**config.mk**
```make
export PLATFORM = asap7
export DESIGN_NAME = transfer_datapath
export DESIGN_NICKNAME = d
export VERILOG_FILES = /design/src/rtl/edulent_pkg.sv /design/src/rtl/stack_pointer.sv /design/src/rtl/transfer_datapath.sv
export SDC_FILE = /design/constraint.sdc
export NUM_CORES = 1
export LEC_CHECK = 0
export BUFFER_PORTS_ARGS = -buffer_cell BUFx2_ASAP7_75t_R
export CAP_MARGIN = 20
export CORE_ASPECT_RATIO = 2
export CORE_UTILIZATION = 58
export CORNER = TC
export DETAILED_ROUTE_END_ITERATION = 10
export PLACE_DENSITY_LB_ADDON = 0.12
export SKIP_CTS_REPAIR_TIMING = 1
export SLEW_MARGIN = 5
export SYNTH_ARGS = -nofsm -noshare
export SYNTH_HDL_FRONTEND = slang
export SYNTH_SLANG_ARGS = --single-unit
```
**constraint.sdc**
```tcl
# times in ps, capacitances in fF
create_clock -name i_clk -period 410 [get_ports i_clk]
set_input_delay 41 -clock i_clk [delete_from_list [all_inputs] [get_ports i_clk]]
set_output_delay 41 -clock i_clk [all_outputs]
set_load 2 [all_outputs]
```
**src/rtl/edulent_pkg.sv**
```systemverilog
// Shared EduLent encodings: transfer commands, SP ops and the CALL opcode.
// Used by both the control unit and the transfer datapath.
package edulent_pkg;

  localparam int unsigned CMD_W   = 4;
  localparam int unsigned SP_OP_W = 2;
  localparam int unsigned OPC_W   = 8;

  localparam logic [OPC_W-1:0] OPC_CALL = 8'hC1;

  typedef enum logic [CMD_W-1:0] {
    CMD_NONE    = 4'h0,
    CMD_MA_PC   = 4'h1,
    CMD_MD_MEM  = 4'h2,
    CMD_IR_MD   = 4'h3,
    CMD_MA_MD   = 4'h4,
    CMD_ACC_MD  = 4'h5,
    CMD_MA_AP   = 4'h6,
    CMD_MA_SP   = 4'h7,
    CMD_MD_ACC  = 4'h8,
    CMD_MEM_WR  = 4'h9,
    CMD_ACC_ALU = 4'hA,
    CMD_PC_MD   = 4'hB,
    CMD_A_IN    = 4'hC,
    CMD_OUT_A   = 4'hD,
    CMD_PC_AP   = 4'hE,
    CMD_MD_PC   = 4'hF
  } transfer_cmd_t;

  typedef enum logic [SP_OP_W-1:0] {
    SP_HOLD     = 2'b00,
    SP_INC      = 2'b01,
    SP_DEC      = 2'b10,
    SP_HOLD_ALT = 2'b11
  } sp_op_t;

endpackage

```
**src/rtl/stack_pointer.sv**
```systemverilog
// Stack pointer register with modulo inc/dec.
// STACK_GUARD_EN adds a sticky fault flag on wrap; otherwise the flag is tied low.
module stack_pointer
  import edulent_pkg::*;
#(
  parameter int unsigned          DATA_W   = 8,
  parameter logic [DATA_W-1:0]    SP_RESET = '1
) (
  input  logic              clk,
  input  logic              rst,
  input  logic [1:0]        sp_op,
  output logic [DATA_W-1:0] sp,
  output logic              stack_fault
);

  sp_op_t op;
  assign op = sp_op_t'(sp_op);

  always_ff @(posedge clk or posedge rst) begin
    if (rst) begin
      sp <= SP_RESET;
    end else begin
      case (op)
        SP_INC:  sp <= sp + DATA_W'(1);
        SP_DEC:  sp <= sp - DATA_W'(1);
        default: sp <= sp;
      endcase
    end
  end

`ifdef STACK_GUARD_EN
  // Wrap detected on the pre-update value; SP itself still wraps.
  logic wrap_c;
  assign wrap_c = ((op == SP_INC) && (sp == '1)) ||
                  ((op == SP_DEC) && (sp == '0));

  always_ff @(posedge clk or posedge rst) begin
    if (rst) begin
      stack_fault <= 1'b0;
    end else if (wrap_c) begin
      stack_fault <= 1'b1;
    end
  end
`else
  assign stack_fault = 1'b0;
`endif

endmodule

```
**src/rtl/transfer_datapath.sv**
```systemverilog
// EduLent register-transfer datapath: PC, MA, MD, IR, A, AP, OUT plus SP sub-module.
// Optional SP wrap guard is enabled with the STACK_GUARD_EN macro.
module transfer_datapath
  import edulent_pkg::*;
#(
  parameter int unsigned       DATA_W   = 8,
  parameter logic [DATA_W-1:0] PC_RESET = '0,
  parameter logic [DATA_W-1:0] SP_RESET = '1
) (
  input  logic              i_clk,
  input  logic              i_rst,
  input  logic [3:0]        i_transfer_cmd,
  input  logic              i_inc_pc,
  input  logic [1:0]        i_inc_dec_sp,
  input  logic              i_alu_res_to_ap,
  input  logic              i_reset_ir,
  input  logic [DATA_W-1:0] i_alu_result,
  input  logic [DATA_W-1:0] i_in,
  input  logic [DATA_W-1:0] i_mem_rdata,
  output logic [DATA_W-1:0] o_mem_addr,
  output logic              o_mem_we,
  output logic [DATA_W-1:0] o_mem_wdata,
  output logic [DATA_W-1:0] o_ir,
  output logic [DATA_W-1:0] o_a,
  output logic [DATA_W-1:0] o_ap,
  output logic [DATA_W-1:0] o_out,
  output logic              o_out_valid,
  output logic              o_stack_fault
);

  transfer_cmd_t cmd;
  assign cmd = transfer_cmd_t'(i_transfer_cmd);

  logic [DATA_W-1:0] pc, ma, md, ir, a, ap, out;
  logic              out_valid;
  logic [DATA_W-1:0] pc_nxt, ma_nxt, md_nxt, ir_nxt, a_nxt, ap_nxt, out_nxt;
  logic              out_valid_nxt;
  logic [DATA_W-1:0] sp;

  stack_pointer #(
    .DATA_W   (DATA_W),
    .SP_RESET (SP_RESET)
  ) u_sp (
    .clk         (i_clk),
    .rst         (i_rst),
    .sp_op       (i_inc_dec_sp),
    .sp          (sp),
    .stack_fault (o_stack_fault)
  );

  // Memory transfers through MD target AP for stack-style opcodes and CALL.
  logic md_sel_ap_c;
  assign md_sel_ap_c = ir[1] | (ir == DATA_W'(OPC_CALL));

  // Write strobe is combinational so the RAM captures MD on the executing edge.
  assign o_mem_we = (cmd == CMD_MEM_WR) && !i_rst;

  always_comb begin
    pc_nxt        = i_inc_pc ? pc + DATA_W'(1) : pc;
    ma_nxt        = ma;
    md_nxt        = md;
    ir_nxt        = ir;
    a_nxt         = a;
    ap_nxt        = ap;
    out_nxt       = out;
    out_valid_nxt = 1'b0;

    case (cmd)
      CMD_MA_PC:  ma_nxt = pc;
      CMD_MD_MEM: md_nxt = i_mem_rdata;
      CMD_IR_MD:  ir_nxt = md;
      CMD_MA_MD:  ma_nxt = md;
      CMD_ACC_MD: begin
        if (md_sel_ap_c) ap_nxt = md;
        else             a_nxt  = md;
      end
      CMD_MA_AP:  ma_nxt = ap;
      CMD_MA_SP:  ma_nxt = sp;
      CMD_MD_ACC: md_nxt = md_sel_ap_c ? ap : a;
      CMD_ACC_ALU: begin
        if (i_alu_res_to_ap) ap_nxt = i_alu_result;
        else                 a_nxt  = i_alu_result;
      end
      CMD_PC_MD:  pc_nxt = md;
      CMD_A_IN:   a_nxt  = i_in;
      CMD_OUT_A: begin
        out_nxt       = a;
        out_valid_nxt = 1'b1;
      end
      CMD_PC_AP:  pc_nxt = ap;
      CMD_MD_PC:  md_nxt = pc;
      default: ;
    endcase

    // IR clear overrides a same-cycle load.
    if (i_reset_ir) ir_nxt = '0;
  end

  always_ff @(posedge i_clk or posedge i_rst) begin
    if (i_rst) begin
      pc        <= PC_RESET;
      ma        <= '0;
      md        <= '0;
      ir        <= '0;
      a         <= '0;
      ap        <= '0;
      out       <= '0;
      out_valid <= 1'b0;
    end else begin
      pc        <= pc_nxt;
      ma        <= ma_nxt;
      md        <= md_nxt;
      ir        <= ir_nxt;
      a         <= a_nxt;
      ap        <= ap_nxt;
      out       <= out_nxt;
      out_valid <= out_valid_nxt;
    end
  end

  assign o_mem_addr  = ma;
  assign o_mem_wdata = md;
  assign o_ir        = ir;
  assign o_a         = a;
  assign o_ap        = ap;
  assign o_out       = out;
  assign o_out_valid = out_valid;

endmodule

```
Word-level counts from Yosys, hierarchy flattened
Index checks and enable logic that the tools add are counted.
- bits in registers: 65
- output and inout port bits: 51
- mux-type cells: 15
- bitwise logic cells: 1
- eq/ne operators: 22
- reduce and logical (&&, ||, !) cells: 11
- add/subtract/negate cells: 3
- operators with widths (cell ; count):
    $mux W8 ; 8
    $pmux W8 S2 ; 3
    $pmux W8 S3 ; 2
    $eq A4 B4 Y1 const B ; 8
    $pmux W8 S4 ; 1
    $add A8 B1 Y8 const B ; 2
    $eq A4 B3 Y1 const B ; 4
    $reduce_bool A3 Y1 ; 3
    $eq A4 B2 Y1 const B ; 2
    $eq A8 B8 Y1 const B ; 1
    $ne A2 B2 Y1 const B ; 4
    $sub A8 B1 Y8 const B ; 1
    $reduce_and A3 Y1 ; 2
    $reduce_bool A2 Y1 ; 3
    $eq A4 B1 Y1 const B ; 1
    $reduce_bool A4 Y1 ; 1
    $eq A2 B1 Y1 const B ; 1
    $eq A2 B2 Y1 const B ; 1
    $logic_and A1 B1 Y1 ; 1
    $logic_not A1 Y1 ; 1
    $mux W1 ; 1
    $or A1 B1 Y1 ; 1

Depth between registers and ports, before layout
Gate-level depths: netlist of run 1.
- depth in word-level cells: 4
- mapped depth: 7
- gate-level depth less buffers: 7

Cells and area by module
Synthesis of run 1 repeated with hierarchy kept, for this count alone.
- cell total of the unflattened synthesis: 452
- area, all modules: 61.382 µm²
- by module, submodules not included (module ; cells each ; instances ; sequential area each (µm²) ; area an instance (µm²)):
    transfer_datapath ; 392 ; 1 ; 21.608 ; 53.086
    stack_pointer ; 60 ; 1 ; 3.033 ; 8.296

Worst setup path before layout of run 1
Ideal clock, no wire load.
- kind: input port to output port
- from: in i_rst
- to: out o_mem_we
- arrival time: 321.9 ps
- required time: 369.0 ps
- slack: 47.1 ps
- cell stages on the path: 2
- cells stage by stage: INVx1 AND4x1
- cells in the longest elaborated chain, start to end: 2
- RTL lines (what ; line ; text):
    start: declaration ; transfer_datapath.sv:11 ; input logic i_rst,
    $logic_not A1 Y1 (no line) ; -- ;
    $logic_and A1 B1 Y1 ; transfer_datapath.sv:56 ; assign o_mem_we = (cmd == CMD_MEM_WR) && !i_rst;
    end: declaration ; transfer_datapath.sv:21 ; output logic o_mem_we,
Every way passes these cells.

Worst setup path after layout of run 1
- from: reg ir[1] (netlist: o_ir[1])
- to: reg a[6] (netlist: o_a[6])
- cells in the longest elaborated chain, start to end: 4
- RTL lines (what ; line ; text):
    start: declaration ; transfer_datapath.sv:34 ; logic [DATA_W-1:0] pc, ma, md, ir, a, ap, out;
    start signal: assignment ; transfer_datapath.sv:113 ; ir <= ir_nxt;
    $eq A8 B8 Y1 ; transfer_datapath.sv:53 ; assign md_sel_ap_c = ir[1] | (ir == DATA_W'(OPC_CALL));
    $or A1 B1 Y1 (*) ; transfer_datapath.sv:53 ;
    $ne A2 B2 Y1 (no line) (*) ; -- ;
    $reduce_and A3 Y1 (no line) (*) ; -- ;
    end signal: assignment ; transfer_datapath.sv:114 ; a <= a_nxt;
    end: declaration ; transfer_datapath.sv:34 ;
Mark *: on every way between the ends. The rest lies on a longest branch, timed or not.
A chain may end at the register's enable or synchronous reset.

==> results of run 1 <==
-- sequential cells by signal, summed over array words and instances, names as in the netlist --
register / cells
pc: 8
o_out_valid: 1
o_mem_wdata: 8
u_sp.sp: 8
o_ap: 8
o_out: 8
o_a: 8
o_mem_addr: 8
o_ir: 8
-- kinds of logic after synthesis --
family                   share of synthesized area, %
AO/OA/AOI/OAI                                   35.09
flip-flops                                      38.11
AND/OR/NAND/NOR                                 14.98
buffers and inverters                           8.863
other                                          0.1353
XOR/XNOR                                        2.503
adder cells (fa/ha/maj)                        0.3157
-- Yosys cell counts, types with 8 or more instances --
cell	n	area, sq um
AND2x2	23	2.012
AND3x1	8	0.6998
AND5x1	12	1.400
AO211x2	16	3.732
AO21x1	50	4.374
AO221x1	24	3.499
AO22x1	8	1.050
AOI22x1	13	1.895
BUFx2	14	1.021
DFFASRHQNx1	65	24.64
INVx1	63	2.756
NAND2x1	13	1.137
NOR2x1	17	1.487
OA21x2	31	3.164
OA22x2	8	1.166
OAI21x1	11	1.283
OAI22x1	9	1.312
-- per-stage QoR --
step | setup slack [ps] | util [%] | std cells | area (sq um)
after global routing | 93.06 | 69.40 | 705 | 76.24
after detailed placement | 88.32 | 67.64 | 687 | 74.31
final | 100.6 | 69.40 | 705 | 76.24
after floorplan | 47.10 | - | 519 | 67.45
after CTS | 105.1 | 69.26 | 703 | 76.09
after global placement | 95.76 | 67.64 | 687 | 74.31
-- power by group through the flow --
stage / clock network [mW] / logic (mW) / registers [mW]
floorplan: 0 / 0.261 / 0.314
global placement: 0 / 0.307 / 0.343
detailed placement: 0 / 0.310 / 0.343
CTS: 0.129 / 0.311 / 0.338
global route: 0.136 / 0.325 / 0.344
finish: 0.129 / 0.311 / 0.340
-- area by class of cell --
| class | count | area (sq um) | share of cell area [%] |
|---|---|---|---|
| tie cells | 66 | 2.887 | 3.787 |
| inverters | 68 | 3.091 | 4.054 |
| multi-input cells | 292 | 34.19 | 44.85 |
| well taps | 110 | 3.208 | 4.207 |
| flip-flops and latches | 65 | 24.64 | 32.32 |
| clock buffers | 9 | 0.9185 | 1.205 |
| repair buffers | 88 | 6.444 | 8.453 |
| clock inverters | 7 | 0.8602 | 1.128 |
-- worst max-delay path, stage by stage (launching register included) --
cell	delay, ps
DFFASRHQNx1	96
INVx3	18
OR5x1	41
AO21x1	53
AOI21x1	48
OA21x2	34
-- worst max path at each step --
| stage | endpoint | slack (ps) |
|---|---|---|
| floorplan | o_mem_we | 47 |
| global placement | o_a[1] | 96 |
| detailed placement | o_a[1] | 88 |
| CTS | o_a[6] | 105 |
| global route | o_a[6] | 93 |
| finish | o_a[6] | 101 |
-- cell usage in the layout, fill, tap and decap left out, types with 7 or more instances in the layout --
cell and n:
DFFASRHQNx1 65, XNOR2x2 7, AO21x1 50, AO211x2 16
TIEHIx1 65, AOI22x1 13, BUFx4 9, OAI22x1 9
AO221x1 24, OAI21x1 11, NOR2x1 17, AO22x1 8
NAND2x1 13, INVx1 62, OA21x2 31, AND2x2 23
AND5x1 12, BUFx2 86, AND3x1 8, OR4x1 7
OA22x2 8
-- routing by layer --
layer	global-route usage [%]	vias to the layer above	wire length (um)
M7	0	-	0
M6	0	0	0
M5	4.234	0	68
M4	3.330	69	170
M3	24.11	423	766
M2	25.05	2709	477
M1	-	1841	-
==> metrics.txt, run 1 <==
# TYPE chip_impl_metric gauge
chip_impl_metric{name="floorplan.die_area",unit="sq um"} 160.2
chip_impl_info{name="timing.critical_path.to_type",value="flip-flop"} 1
chip_impl_metric{name="fillers",unit=""} 622
chip_impl_metric{name="nets",unit=""} 626
chip_impl_info{name="status",value="completed"} 1
chip_impl_metric{name="power.leakage",unit="nW"} 50.39
chip_impl_metric{name="worst-slew-pin-transition",unit="ps"} 177.1
chip_impl_metric{name="internal_power",unit="uW"} 467.3
chip_impl_metric{name="ir_worst_vdd",unit="mV"} 2.203
chip_impl_metric{name="pwr-share-comb",unit="%"} 39.9
chip_impl_metric{name="die_h",unit="um"} 16.93
chip_impl_metric{name="tns",unit="ps"} 0
chip_impl_metric{name="crit_arrival",unit="ps"} 356
chip_impl_metric{name="drt-total-wl",unit="mm"} 1.482
chip_impl_metric{name="cts_max_path_buffers",unit=""} 2
chip_impl_metric{name="synth-async-reset-ratio",unit="%"} 100.0
chip_impl_metric{name="first_global_vias",unit=""} 4592
chip_impl_metric{name="drt_initial_violations",unit=""} 171
chip_impl_metric{name="vias_per_cell",unit=""} 7.152
chip_impl_metric{name="timing.final.crit_period",unit="ps"} 309.4
chip_impl_metric{name="cts_made_buffers",unit=""} 9
chip_impl_metric{name="io_buffer_count",unit=""} 84
chip_impl_info{name="cts_tree",value="built"} 1
chip_impl_metric{name="hold_slack",unit="ps"} 3.912
chip_impl_metric{name="globalRouteOverflowTotal",unit=""} 0
chip_impl_metric{name="worstPathRequired",unit="ps"} 456
chip_impl_metric{name="cts_max_level",unit=""} 3
chip_impl_metric{name="insertedDiodeCount",unit=""} 0
chip_impl_metric{name="antenna_left",unit=""} 0
chip_impl_metric{name="final-setup-viol-count",unit=""} 0
chip_impl_info{name="clock-root-buffer",value="BUFx4"} 1
chip_impl_metric{name="max_freq",unit="MHz"} 3232
chip_impl_metric{name="part_of_the_total_power_dissipated_in_sequential_elements",unit="%"} 43.6
chip_impl_metric{name="insertion_delay",unit="ps"} 64
chip_impl_metric{name="grt_pass1_wl",unit="mm"} 2.319
chip_impl_info{name="worst_hold_path_type",value="in -> async"} 1
chip_impl_metric{name="min_period_over_period",unit="%"} 75.46
chip_impl_info{name="timing.setup.critical_path_class",value="reg -> reg"} 1
chip_impl_metric{name="power.clock.fraction",unit="%"} 16.5
chip_impl_metric{name="clock-sinks",unit=""} 65
chip_impl_metric{name="timing_max_transition_violations_final",unit=""} 0
chip_impl_metric{name="max_cap_violations",unit=""} 0
chip_impl_info{name="critical_path.startpoint_type",value="flip-flop"} 1
chip_impl_metric{name="synth_sequential_area_ratio",unit="%"} 38.11
chip_impl_info{name="reg2reg_from",value="o_ir[1]"} 1
chip_impl_metric{name="grt_start_max_net_pins",unit=""} 54
chip_impl_metric{name="detail_route.wl_per_cell",unit="um"} 2.102
chip_impl_metric{name="power.switching_fraction",unit="%"} 40.03
chip_impl_metric{name="clk_pin_slew",unit="ps"} 24
chip_impl_metric{name="half_perimeter_wire_length_of_the_detailed_placement_result",unit="mm"} 1.112
chip_impl_metric{name="final_worst_clock_skew",unit="ps"} 4.751
chip_impl_metric{name="crit_path_max_fanout",unit=""} 10
chip_impl_metric{name="power_density",unit="nW/um^2"} 10220
chip_impl_metric{name="global_route.usage.total",unit="%"} 11.59
chip_impl_info{name="worstReg2RegEnd",value="o_a[6]"} 1
chip_impl_metric{name="top_level_ports",unit=""} 86
chip_impl_metric{name="yosys_register_bits",unit=""} 65
chip_impl_metric{name="mappedNetlistArea",unit="sq um"} 64.65
chip_impl_metric{name="hold_violations",unit=""} 0
chip_impl_metric{name="setup.reg_to_reg.worst_slack",unit="ps"} 101
chip_impl_metric{name="syn2layout_area_growth",unit="%"} 17.93
chip_impl_metric{name="placement_rows",unit=""} 55
chip_impl_info{name="yosys_most_used_dff",value="DFFASRHQNx1"} 1
chip_impl_metric{name="floorplan.die.width",unit="um"} 9.465
chip_impl_metric{name="p_sw",unit="uW"} 312.0
chip_impl_metric{name="power.total",unit="uW"} 779.3
chip_impl_metric{name="synth_cell_type_count",unit=""} 41
chip_impl_metric{name="post_synth.cell_area_avg",unit="sq um"} 0.1421
chip_impl_info{name="rsz_0062_raised_after_global_routing",value="false"} 1
chip_impl_metric{name="routabilityCongestion",unit=""} 0.5441
chip_impl_metric{name="worst-r2r-cell-count",unit=""} 5
chip_impl_metric{name="vias",unit=""} 5042
chip_impl_metric{name="timing.max_slew.rel_slack",unit="%"} 44.65
chip_impl_metric{name="core-area",unit="sq um"} 109.9
chip_impl_metric{name="synth.yosys.warnings",unit=""} 1
chip_impl_metric{name="drt_pass1_iterations",unit=""} 4
chip_impl_metric{name="drc",unit=""} 0
chip_impl_metric{name="synthesis.instances",unit=""} 455
chip_impl_metric{name="initial_utilization",unit="%"} 58.85
chip_impl_info{name="crit_path_start",value="o_ir[1]"} 1
chip_impl_metric{name="layout-drive-gt1-share",unit="%"} 34.96
No activity file was read; power rests on OpenSTA's default activity.
==> run 2: changes to the inputs <==
--- a/config.mk
+++ b/config.mk
@@ -5,10 +5,11 @@
 export SDC_FILE = /design/constraint.sdc
 export NUM_CORES = 1
 export LEC_CHECK = 0
+export ABC_AREA = 1
 export BUFFER_PORTS_ARGS = -buffer_cell BUFx2_ASAP7_75t_R
 export CAP_MARGIN = 20
 export CORE_ASPECT_RATIO = 2
-export CORE_UTILIZATION = 58
+export CORE_UTILIZATION = 52
 export CORNER = TC
 export DETAILED_ROUTE_END_ITERATION = 10
 export PLACE_DENSITY_LB_ADDON = 0.12
==> constraint.sdc (replaced) <==
# times in ps, capacitances in fF
create_clock -name i_clk -period 270 [get_ports i_clk]
set_input_delay 27 -clock i_clk [delete_from_list [all_inputs] [get_ports i_clk]]
set_output_delay 27 -clock i_clk [all_outputs]
set_load 2 [all_outputs]
==> run 2 against run 1 <==
Area after synthesis is 0.54% lower. Count of clock-buffer cells in the layout stayed put. Global-route usage is 0.20 points lower. Synthesized cell count is 5.5% higher. Sequential share of layout area is 1.8 points lower. Critical path type unchanged. Non-clock buffer count is 39 higher. Critical endpoint is now o_ap[2]. Clock power is 52% higher.
==> metrics.txt, run 2 <==
# TYPE chip_impl_metric gauge
chip_impl_info{name="status",value="completed"} 1
chip_impl_info{name="worst_hold_path_type",value="in -> reg"} 1
chip_impl_metric{name="final_worst_clock_skew",unit="ps"} 4.063
chip_impl_metric{name="drc",unit=""} 0
chip_impl_metric{name="timing.max_slew.rel_slack",unit="%"} 62.35
chip_impl_metric{name="worst-slew-pin-transition",unit="ps"} 120.5
chip_impl_info{name="synth_commonest_cells",value="INVx1, DFFASRHQNx1, AO21x1"} 1
chip_impl_metric{name="syn2layout_area_growth",unit="%"} 25.49
chip_impl_metric{name="synth-async-reset-ratio",unit="%"} 100.0
chip_impl_info{name="rsz_0062_raised_after_global_routing",value="false"} 1
chip_impl_metric{name="final-setup-viol-count",unit=""} 0
chip_impl_metric{name="multi_input_comb_area",unit="sq um"} 33.94
chip_impl_metric{name="synth_sequential_area_ratio",unit="%"} 38.32
chip_impl_metric{name="antenna_left",unit=""} 0
chip_impl_metric{name="hold_slack",unit="ps"} 1.333
chip_impl_metric{name="drt_pass1_iterations",unit=""} 2
chip_impl_metric{name="crit_arrival",unit="ps"} 307
chip_impl_metric{name="drt-total-wl",unit="mm"} 1.609
chip_impl_metric{name="grt_pass1_wl",unit="mm"} 2.511
chip_impl_info{name="layout_common_cells",value="BUFx2, INVx1, DFFASRHQNx1, TIEHIx1, AO21x1"} 1
chip_impl_metric{name="first_global_vias",unit=""} 4828
chip_impl_metric{name="fillers",unit=""} 698
chip_impl_metric{name="io_buffer_count",unit=""} 84
chip_impl_metric{name="cts_max_path_buffers",unit=""} 2
chip_impl_info{name="netlist_top_cells_area",value="DFFASRHQNx1, INVx1, OAI21x1"} 1
chip_impl_metric{name="cts_max_level",unit=""} 3
chip_impl_metric{name="final_cell_area",unit="sq um"} 80.69
chip_impl_metric{name="synth_cell_type_count",unit=""} 39
chip_impl_metric{name="clock-sinks",unit=""} 65
chip_impl_metric{name="clk_pin_slew",unit="ps"} 24
chip_impl_metric{name="half_perimeter_wire_length_of_the_detailed_placement_result",unit="mm"} 1.285
chip_impl_metric{name="vias_per_cell",unit=""} 6.626
chip_impl_metric{name="core-area",unit="sq um"} 120.5
chip_impl_info{name="post-synth-top-area-cell",value="DFFASRHQNx1"} 1
chip_impl_metric{name="hold_violations",unit=""} 0
chip_impl_info{name="clock-root-buffer",value="BUFx4"} 1
chip_impl_metric{name="insertedDiodeCount",unit=""} 0
chip_impl_metric{name="min_period_over_period",unit="%"} 96.80
chip_impl_info{name="yosys.cell_count.top_type",value="INVx1"} 1
chip_impl_info{name="critical_path.startpoint_type",value="flip-flop"} 1
chip_impl_info{name="cts_tree",value="built"} 1
chip_impl_metric{name="power_density",unit="nW/um^2"} 14530
chip_impl_metric{name="nets",unit=""} 706
chip_impl_metric{name="placement.cell_area",unit="sq um"} 77.62
chip_impl_metric{name="initial_utilization",unit="%"} 53.36
chip_impl_metric{name="top_level_ports",unit=""} 86
chip_impl_metric{name="power.total",unit="mW"} 1.172
chip_impl_metric{name="synthesis.instances",unit=""} 480
chip_impl_metric{name="routabilityCongestion",unit=""} 0.5734
chip_impl_metric{name="final-seq-area",unit="sq um"} 24.64
chip_impl_metric{name="post_synth.cell_area_avg",unit="sq um"} 0.1340
chip_impl_metric{name="synth.yosys.warnings",unit=""} 1
chip_impl_metric{name="yosys_register_bits",unit=""} 65
chip_impl_info{name="yosys_most_used_dff",value="DFFASRHQNx1"} 1
chip_impl_metric{name="globalRouteOverflowTotal",unit=""} 0
chip_impl_info{name="layout.cells.most_common",value="BUFx2"} 1
chip_impl_metric{name="vias",unit=""} 5228
chip_impl_info{name="timing.setup.critical_path_class",value="reg -> reg"} 1
chip_impl_metric{name="layout-drive-gt1-share",unit="%"} 32.15
chip_impl_metric{name="ir_worst_vdd",unit="mV"} 3.689
chip_impl_metric{name="timing_max_transition_violations_final",unit=""} 0
chip_impl_metric{name="worstPathRequired",unit="ps"} 316
chip_impl_metric{name="max_cap_violations",unit=""} 0
chip_impl_metric{name="global_route.usage.total",unit="%"} 11.39
chip_impl_metric{name="cts_made_buffers",unit=""} 9
chip_impl_metric{name="drt_initial_violations",unit=""} 107
chip_impl_metric{name="die_h",unit="um"} 17.72
chip_impl_metric{name="placement_rows",unit=""} 57
chip_impl_metric{name="final_critical_path_setup_slack",unit="ps"} 8.632
chip_impl_info{name="timing.critical_path.to_type",value="flip-flop"} 1
chip_impl_metric{name="power.leakage",unit="nW"} 55.10
chip_impl_metric{name="detail_route.wl_per_cell",unit="um"} 2.039
chip_impl_metric{name="grt_start_max_net_pins",unit=""} 66
chip_impl_metric{name="mappedNetlistArea",unit="sq um"} 64.30
chip_impl_metric{name="synthDominantCellAreaShare",unit="%"} 38.32
chip_impl_metric{name="crit_path_max_fanout",unit=""} 8
chip_impl_metric{name="timing.final.crit_period",unit="ps"} 261.4
chip_impl_metric{name="max_freq",unit="MHz"} 3826
chip_impl_metric{name="tns",unit="ps"} 0
chip_impl_metric{name="floorplan.die_area",unit="sq um"} 174.8
chip_impl_metric{name="place_worst_setup_slack",unit="ps"} 6.236
chip_impl_metric{name="floorplan.die.width",unit="um"} 9.862
chip_impl_metric{name="insertion_delay",unit="ps"} 63
run 2: changes by cell type in the layout (fill, tap and decap cells not counted), sizes merged, moves of 12 or more:
cell and change:
AND3 +14, OA21 -14, INV +31, NAND2 +23, NOR2 +21, AOI221 +12, AO21 -13, BUF +39
OAI21 +22, AO211 -16, AO221 -24, AND5 -13
run 2: power by group:
group          internal, mW  total, mW  switching [mW]
clock network        0.0743      0.196           0.122
logic                 0.237      0.564           0.326
registers             0.354      0.412          0.0586
run 2: cell type report:
cell class	instances	area share (%)
Multi-Input combinational cell	303	42.07
Sequential cell	65	30.54
Timing Repair Buffer	127	12.05
Inverter	98	5.674
Tap cell	114	4.120
Tie cell	66	3.578
Clock buffer	9	1.138
Clock inverter	7	0.8312
run 2: final timing paths:
kind,start,endpoint,slack (ps),cells past startpoint
worst min-delay path,i_alu_result[0],o_a[0],1,4
max in group asynchronous,i_rst,u_sp.sp[4],182,4
worst max-delay path,o_ir[7],o_ap[2],9,9
worst max register to register,o_ir[7],o_ap[2],9,9
min in group asynchronous,i_rst,o_out[2],15,4
worst min register to register,o_mem_addr[2],o_mem_addr[2],58,1
run 2: layer usage:
layer  routed length (um)  global-route usage, %  up-vias
M7                      0                      0        -
M6                      0                      0        0
M5                     71                  4.288        0
M4                    145                  2.412       63
M3                    917                  26.40      370
M2                    474                  21.65     2871
M1                      -                      -     1924
run 2: worst max-delay path, cell delays in order (launching register included):
cell and delay (ps):
DFFASRHQNx1 71, INVx4 13, AND3x4 28, NAND2x2 10, NAND2x2 19, INVx5 15, NOR2x2 16, NOR2x2 26
NAND2x1 19, OA21x2 24
run 2: cell families after synthesis:
logic type,synth area share (%)
DFF,38.32
and+or+nand+nor,20.11
buffers and inverters,9.048
adders and majority gates,0.3175
AOI/OAI and AO/OA,30.32
other,0.1361
xor gates and xnor gates,1.746
run 2: stage by stage:
stage,utilization (%),cells
3_5_place_dp,64.42,753
4_1_cts,65.74,769
5_1_grt,66.96,789
2_1_floorplan,-,544
3_3_place_gp,64.42,753
6_report,66.96,789
==> run 3: changes to the inputs <==
--- a/config.mk
+++ b/config.mk
@@ -9,7 +9,7 @@
 export BUFFER_PORTS_ARGS = -buffer_cell BUFx2_ASAP7_75t_R
 export CAP_MARGIN = 20
 export CORE_ASPECT_RATIO = 2
-export CORE_UTILIZATION = 52
+export CORE_UTILIZATION = 57
 export CORNER = TC
 export DETAILED_ROUTE_END_ITERATION = 10
 export PLACE_DENSITY_LB_ADDON = 0.12
==> constraint.sdc (replaced) <==
# times in ps, capacitances in fF
create_clock -name i_clk -period 290 [get_ports i_clk]
set_input_delay 29 -clock i_clk [delete_from_list [all_inputs] [get_ports i_clk]]
set_output_delay 29 -clock i_clk [all_outputs]
set_load 2 [all_outputs]
==> run 3 against run 2 <==
Non-clock buffer count fell by 20. Total power fell by 5.4%. Fmax fell by 5.6%. Largest cell class unchanged. Clock skew rose by 0.46 ps. First-iteration DRC count fell by 39%. Flip-flop and latch count did not move. Setup slack improved by 4.5 ps. Via count fell by 2.0%. Utilization rose by 4.5 points. Sequential share of layout area rose by 0.63 points.
==> metrics.txt, run 3 (same netlist as run 2, synthesis figures left out) <==
# TYPE chip_impl_metric gauge
chip_impl_info{name="status",value="completed"} 1
chip_impl_metric{name="io_buffer_count",unit=""} 84
chip_impl_metric{name="setup.reg_to_reg.worst_slack",unit="ps"} 13
chip_impl_metric{name="grt_pass1_wl",unit="mm"} 2.472
chip_impl_metric{name="worst_path_largest_cell_delay",unit="ps"} 70
chip_impl_info{name="layout.cells.most_common",value="BUFx2"} 1
chip_impl_info{name="cp_cell_sequence",value="INVx4 > AND3x2 > NAND2x2 > NAND2x2 > INVx5 > NOR2x2 > NOR2x2 > NAND2x1 > OA21x2"} 1
chip_impl_metric{name="floorplan.die.width",unit="um"} 9.510
chip_impl_metric{name="max_cap_violations",unit=""} 0
chip_impl_metric{name="core-area",unit="sq um"} 110.7
chip_impl_metric{name="final-setup-viol-count",unit=""} 0
chip_impl_metric{name="m2Wirelength",unit="um"} 457
chip_impl_metric{name="multi_input_comb_area",unit="sq um"} 33.75
chip_impl_metric{name="final_critical_path_setup_slack",unit="ps"} 13.15
chip_impl_metric{name="worst-r2r-cell-count",unit=""} 9
chip_impl_info{name="timing.critical_path.to_type",value="flip-flop"} 1
chip_impl_metric{name="die_h",unit="um"} 17.02
chip_impl_metric{name="half_perimeter_wire_length_of_the_detailed_placement_result",unit="mm"} 1.274
chip_impl_metric{name="power.leakage",unit="nW"} 53.37
chip_impl_metric{name="globalRouteOverflowTotal",unit=""} 0
chip_impl_metric{name="final-seq-area",unit="sq um"} 24.64
chip_impl_metric{name="max_freq",unit="MHz"} 3612
chip_impl_metric{name="min_period_over_period",unit="%"} 95.47
chip_impl_metric{name="drc",unit=""} 0
chip_impl_metric{name="top_level_ports",unit=""} 86
chip_impl_metric{name="power.total",unit="mW"} 1.109
chip_impl_metric{name="clock-sinks",unit=""} 65
chip_impl_metric{name="nets",unit=""} 685
chip_impl_metric{name="power_density",unit="nW/um^2"} 14030
chip_impl_metric{name="drt_pass1_iterations",unit=""} 3
chip_impl_metric{name="place_worst_setup_slack",unit="ps"} 21.50
chip_impl_metric{name="floorplan.die_area",unit="sq um"} 161.9
chip_impl_metric{name="antenna_left",unit=""} 0
chip_impl_metric{name="wl_m3",unit="um"} 939
chip_impl_metric{name="timing.final.crit_period",unit="ps"} 276.9
chip_impl_metric{name="detail_route.wl_per_cell",unit="um"} 2.120
chip_impl_metric{name="hold_slack",unit="ps"} 2.454
chip_impl_info{name="timing.setup.critical_path_class",value="reg -> reg"} 1
chip_impl_metric{name="drt_initial_violations",unit=""} 65
chip_impl_info{name="critical_path.startpoint_type",value="flip-flop"} 1
chip_impl_metric{name="worst-slew-pin-transition",unit="ps"} 110.5
chip_impl_metric{name="vias_per_cell",unit=""} 6.709
chip_impl_metric{name="placement_rows",unit=""} 55
chip_impl_metric{name="clk_pin_slew",unit="ps"} 23
chip_impl_metric{name="initial_utilization",unit="%"} 58.10
chip_impl_metric{name="crit_path_max_fanout",unit=""} 16
chip_impl_metric{name="timing_max_transition_violations_final",unit=""} 0
chip_impl_metric{name="layout-drive-gt1-share",unit="%"} 30.12
chip_impl_metric{name="grt_start_max_net_pins",unit=""} 36
chip_impl_metric{name="routabilityCongestion",unit=""} 0.6141
chip_impl_info{name="reg2reg_from",value="o_ir[6]"} 1
chip_impl_metric{name="crit_arrival",unit="ps"} 322
chip_impl_info{name="worstReg2RegEnd",value="o_ap[1]"} 1
chip_impl_metric{name="m4WireLength",unit="um"} 163
chip_impl_metric{name="vias",unit=""} 5126
chip_impl_metric{name="timing.max_slew.rel_slack",unit="%"} 65.47
chip_impl_metric{name="drt-total-wl",unit="mm"} 1.620
chip_impl_info{name="layout_common_cells",value="BUFx2, INVx1, DFFASRHQNx1, TIEHIx1, AO21x1"} 1
chip_impl_metric{name="tns",unit="ps"} 0
chip_impl_metric{name="hold_violations",unit=""} 0
chip_impl_metric{name="ir_worst_vdd",unit="mV"} 3.387
chip_impl_metric{name="syn2layout_area_growth",unit="%"} 22.97
chip_impl_info{name="clock-root-buffer",value="BUFx4"} 1
chip_impl_metric{name="global_route.usage.total",unit="%"} 12.51
chip_impl_info{name="timing.critical_path.slowest_stage_cell",value="DFFASRHQNx1"} 1
chip_impl_metric{name="first_global_vias",unit=""} 4818
chip_impl_metric{name="cts_max_path_buffers",unit=""} 2
chip_impl_metric{name="insertedDiodeCount",unit=""} 0
chip_impl_metric{name="cts_max_level",unit=""} 3
chip_impl_metric{name="final_worst_clock_skew",unit="ps"} 4.524
chip_impl_metric{name="worstPathRequired",unit="ps"} 336
chip_impl_info{name="worst_hold_path_type",value="in -> async"} 1
chip_impl_info{name="rsz_0062_raised_after_global_routing",value="false"} 1
chip_impl_metric{name="insertion_delay",unit="ps"} 64
chip_impl_metric{name="fillers",unit=""} 649
chip_impl_info{name="cts_tree",value="built"} 1
chip_impl_metric{name="cts_made_buffers",unit=""} 9
[run 3: changes by cell type in the layout (fill, tap and decap cells not counted), sizes merged]
cell / delta
NOR2: -1
BUF: -15
INV: -5
[run 3: worst max-delay path by stage]
| stage | startpoint | to | slack, ps | cells after the start |
|---|---|---|---|---|
| after floorplan | o_ir[6] | o_ap[0] | 10 | 10 |
| after global placement | pc[0] | pc[5] | 28 | 7 |
| after detailed placement | pc[0] | pc[5] | 22 | 7 |
| after CTS | o_ir[6] | o_ap[1] | 16 | 9 |
| after global routing | o_ir[6] | o_ap[6] | 6 | 9 |
| final | o_ir[6] | o_ap[1] | 13 | 9 |
[run 3: metal layers]
layer	vias up	global-route usage [%]	share of wire (%)
M5	0	3.636	3.6
M7	-	0	0
M3	364	30.40	58
M1	1881	-	-
M6	0	0	0
M2	2823	22.72	28
M4	58	3.266	10
[run 3: power by group]
| group | switching (mW) | total [mW] | internal (mW) |
|---|---|---|---|
| Sequential | 0.0568 | 0.386 | 0.330 |
| Clock | 0.100 | 0.220 | 0.120 |
| Combinational | 0.298 | 0.503 | 0.205 |
| Total | 0.455 | 1.11 | 0.654 |
[run 3: cell type report]
type                            count  share of cell area, %
Inverter                           98                  5.790
Sequential cell                    65                  31.16
Tie cell                           66                  3.651
Tap cell                          110                  4.057
Timing Repair Buffer              107                  10.14
Clock buffer                       14                  2.287
Multi-Input combinational cell    302                  42.69
Clock inverter                      2                 0.2213
[run 3: critical path, delay by kind of cell (launching register included)]
| family | cells | cell delay (ps) |
|---|---|---|
| AOI/OAI and AO/OA | 1 | 24 |
| buffers and inverters | 2 | 30 |
| DFF | 1 | 70 |
| and+or+nand+nor | 6 | 130 |
[run 3: stage by stage]
| step | std cells | cell area [sq um] | utilization [%] |
|---|---|---|---|
| global route | 764 | 79.07 | 71.45 |
| global placement | 740 | 76.50 | 69.13 |
| finish | 764 | 79.07 | 71.45 |
| CTS | 756 | 78.48 | 70.92 |
| detailed placement | 740 | 76.50 | 69.13 |
| floorplan | 544 | 67.11 | - |
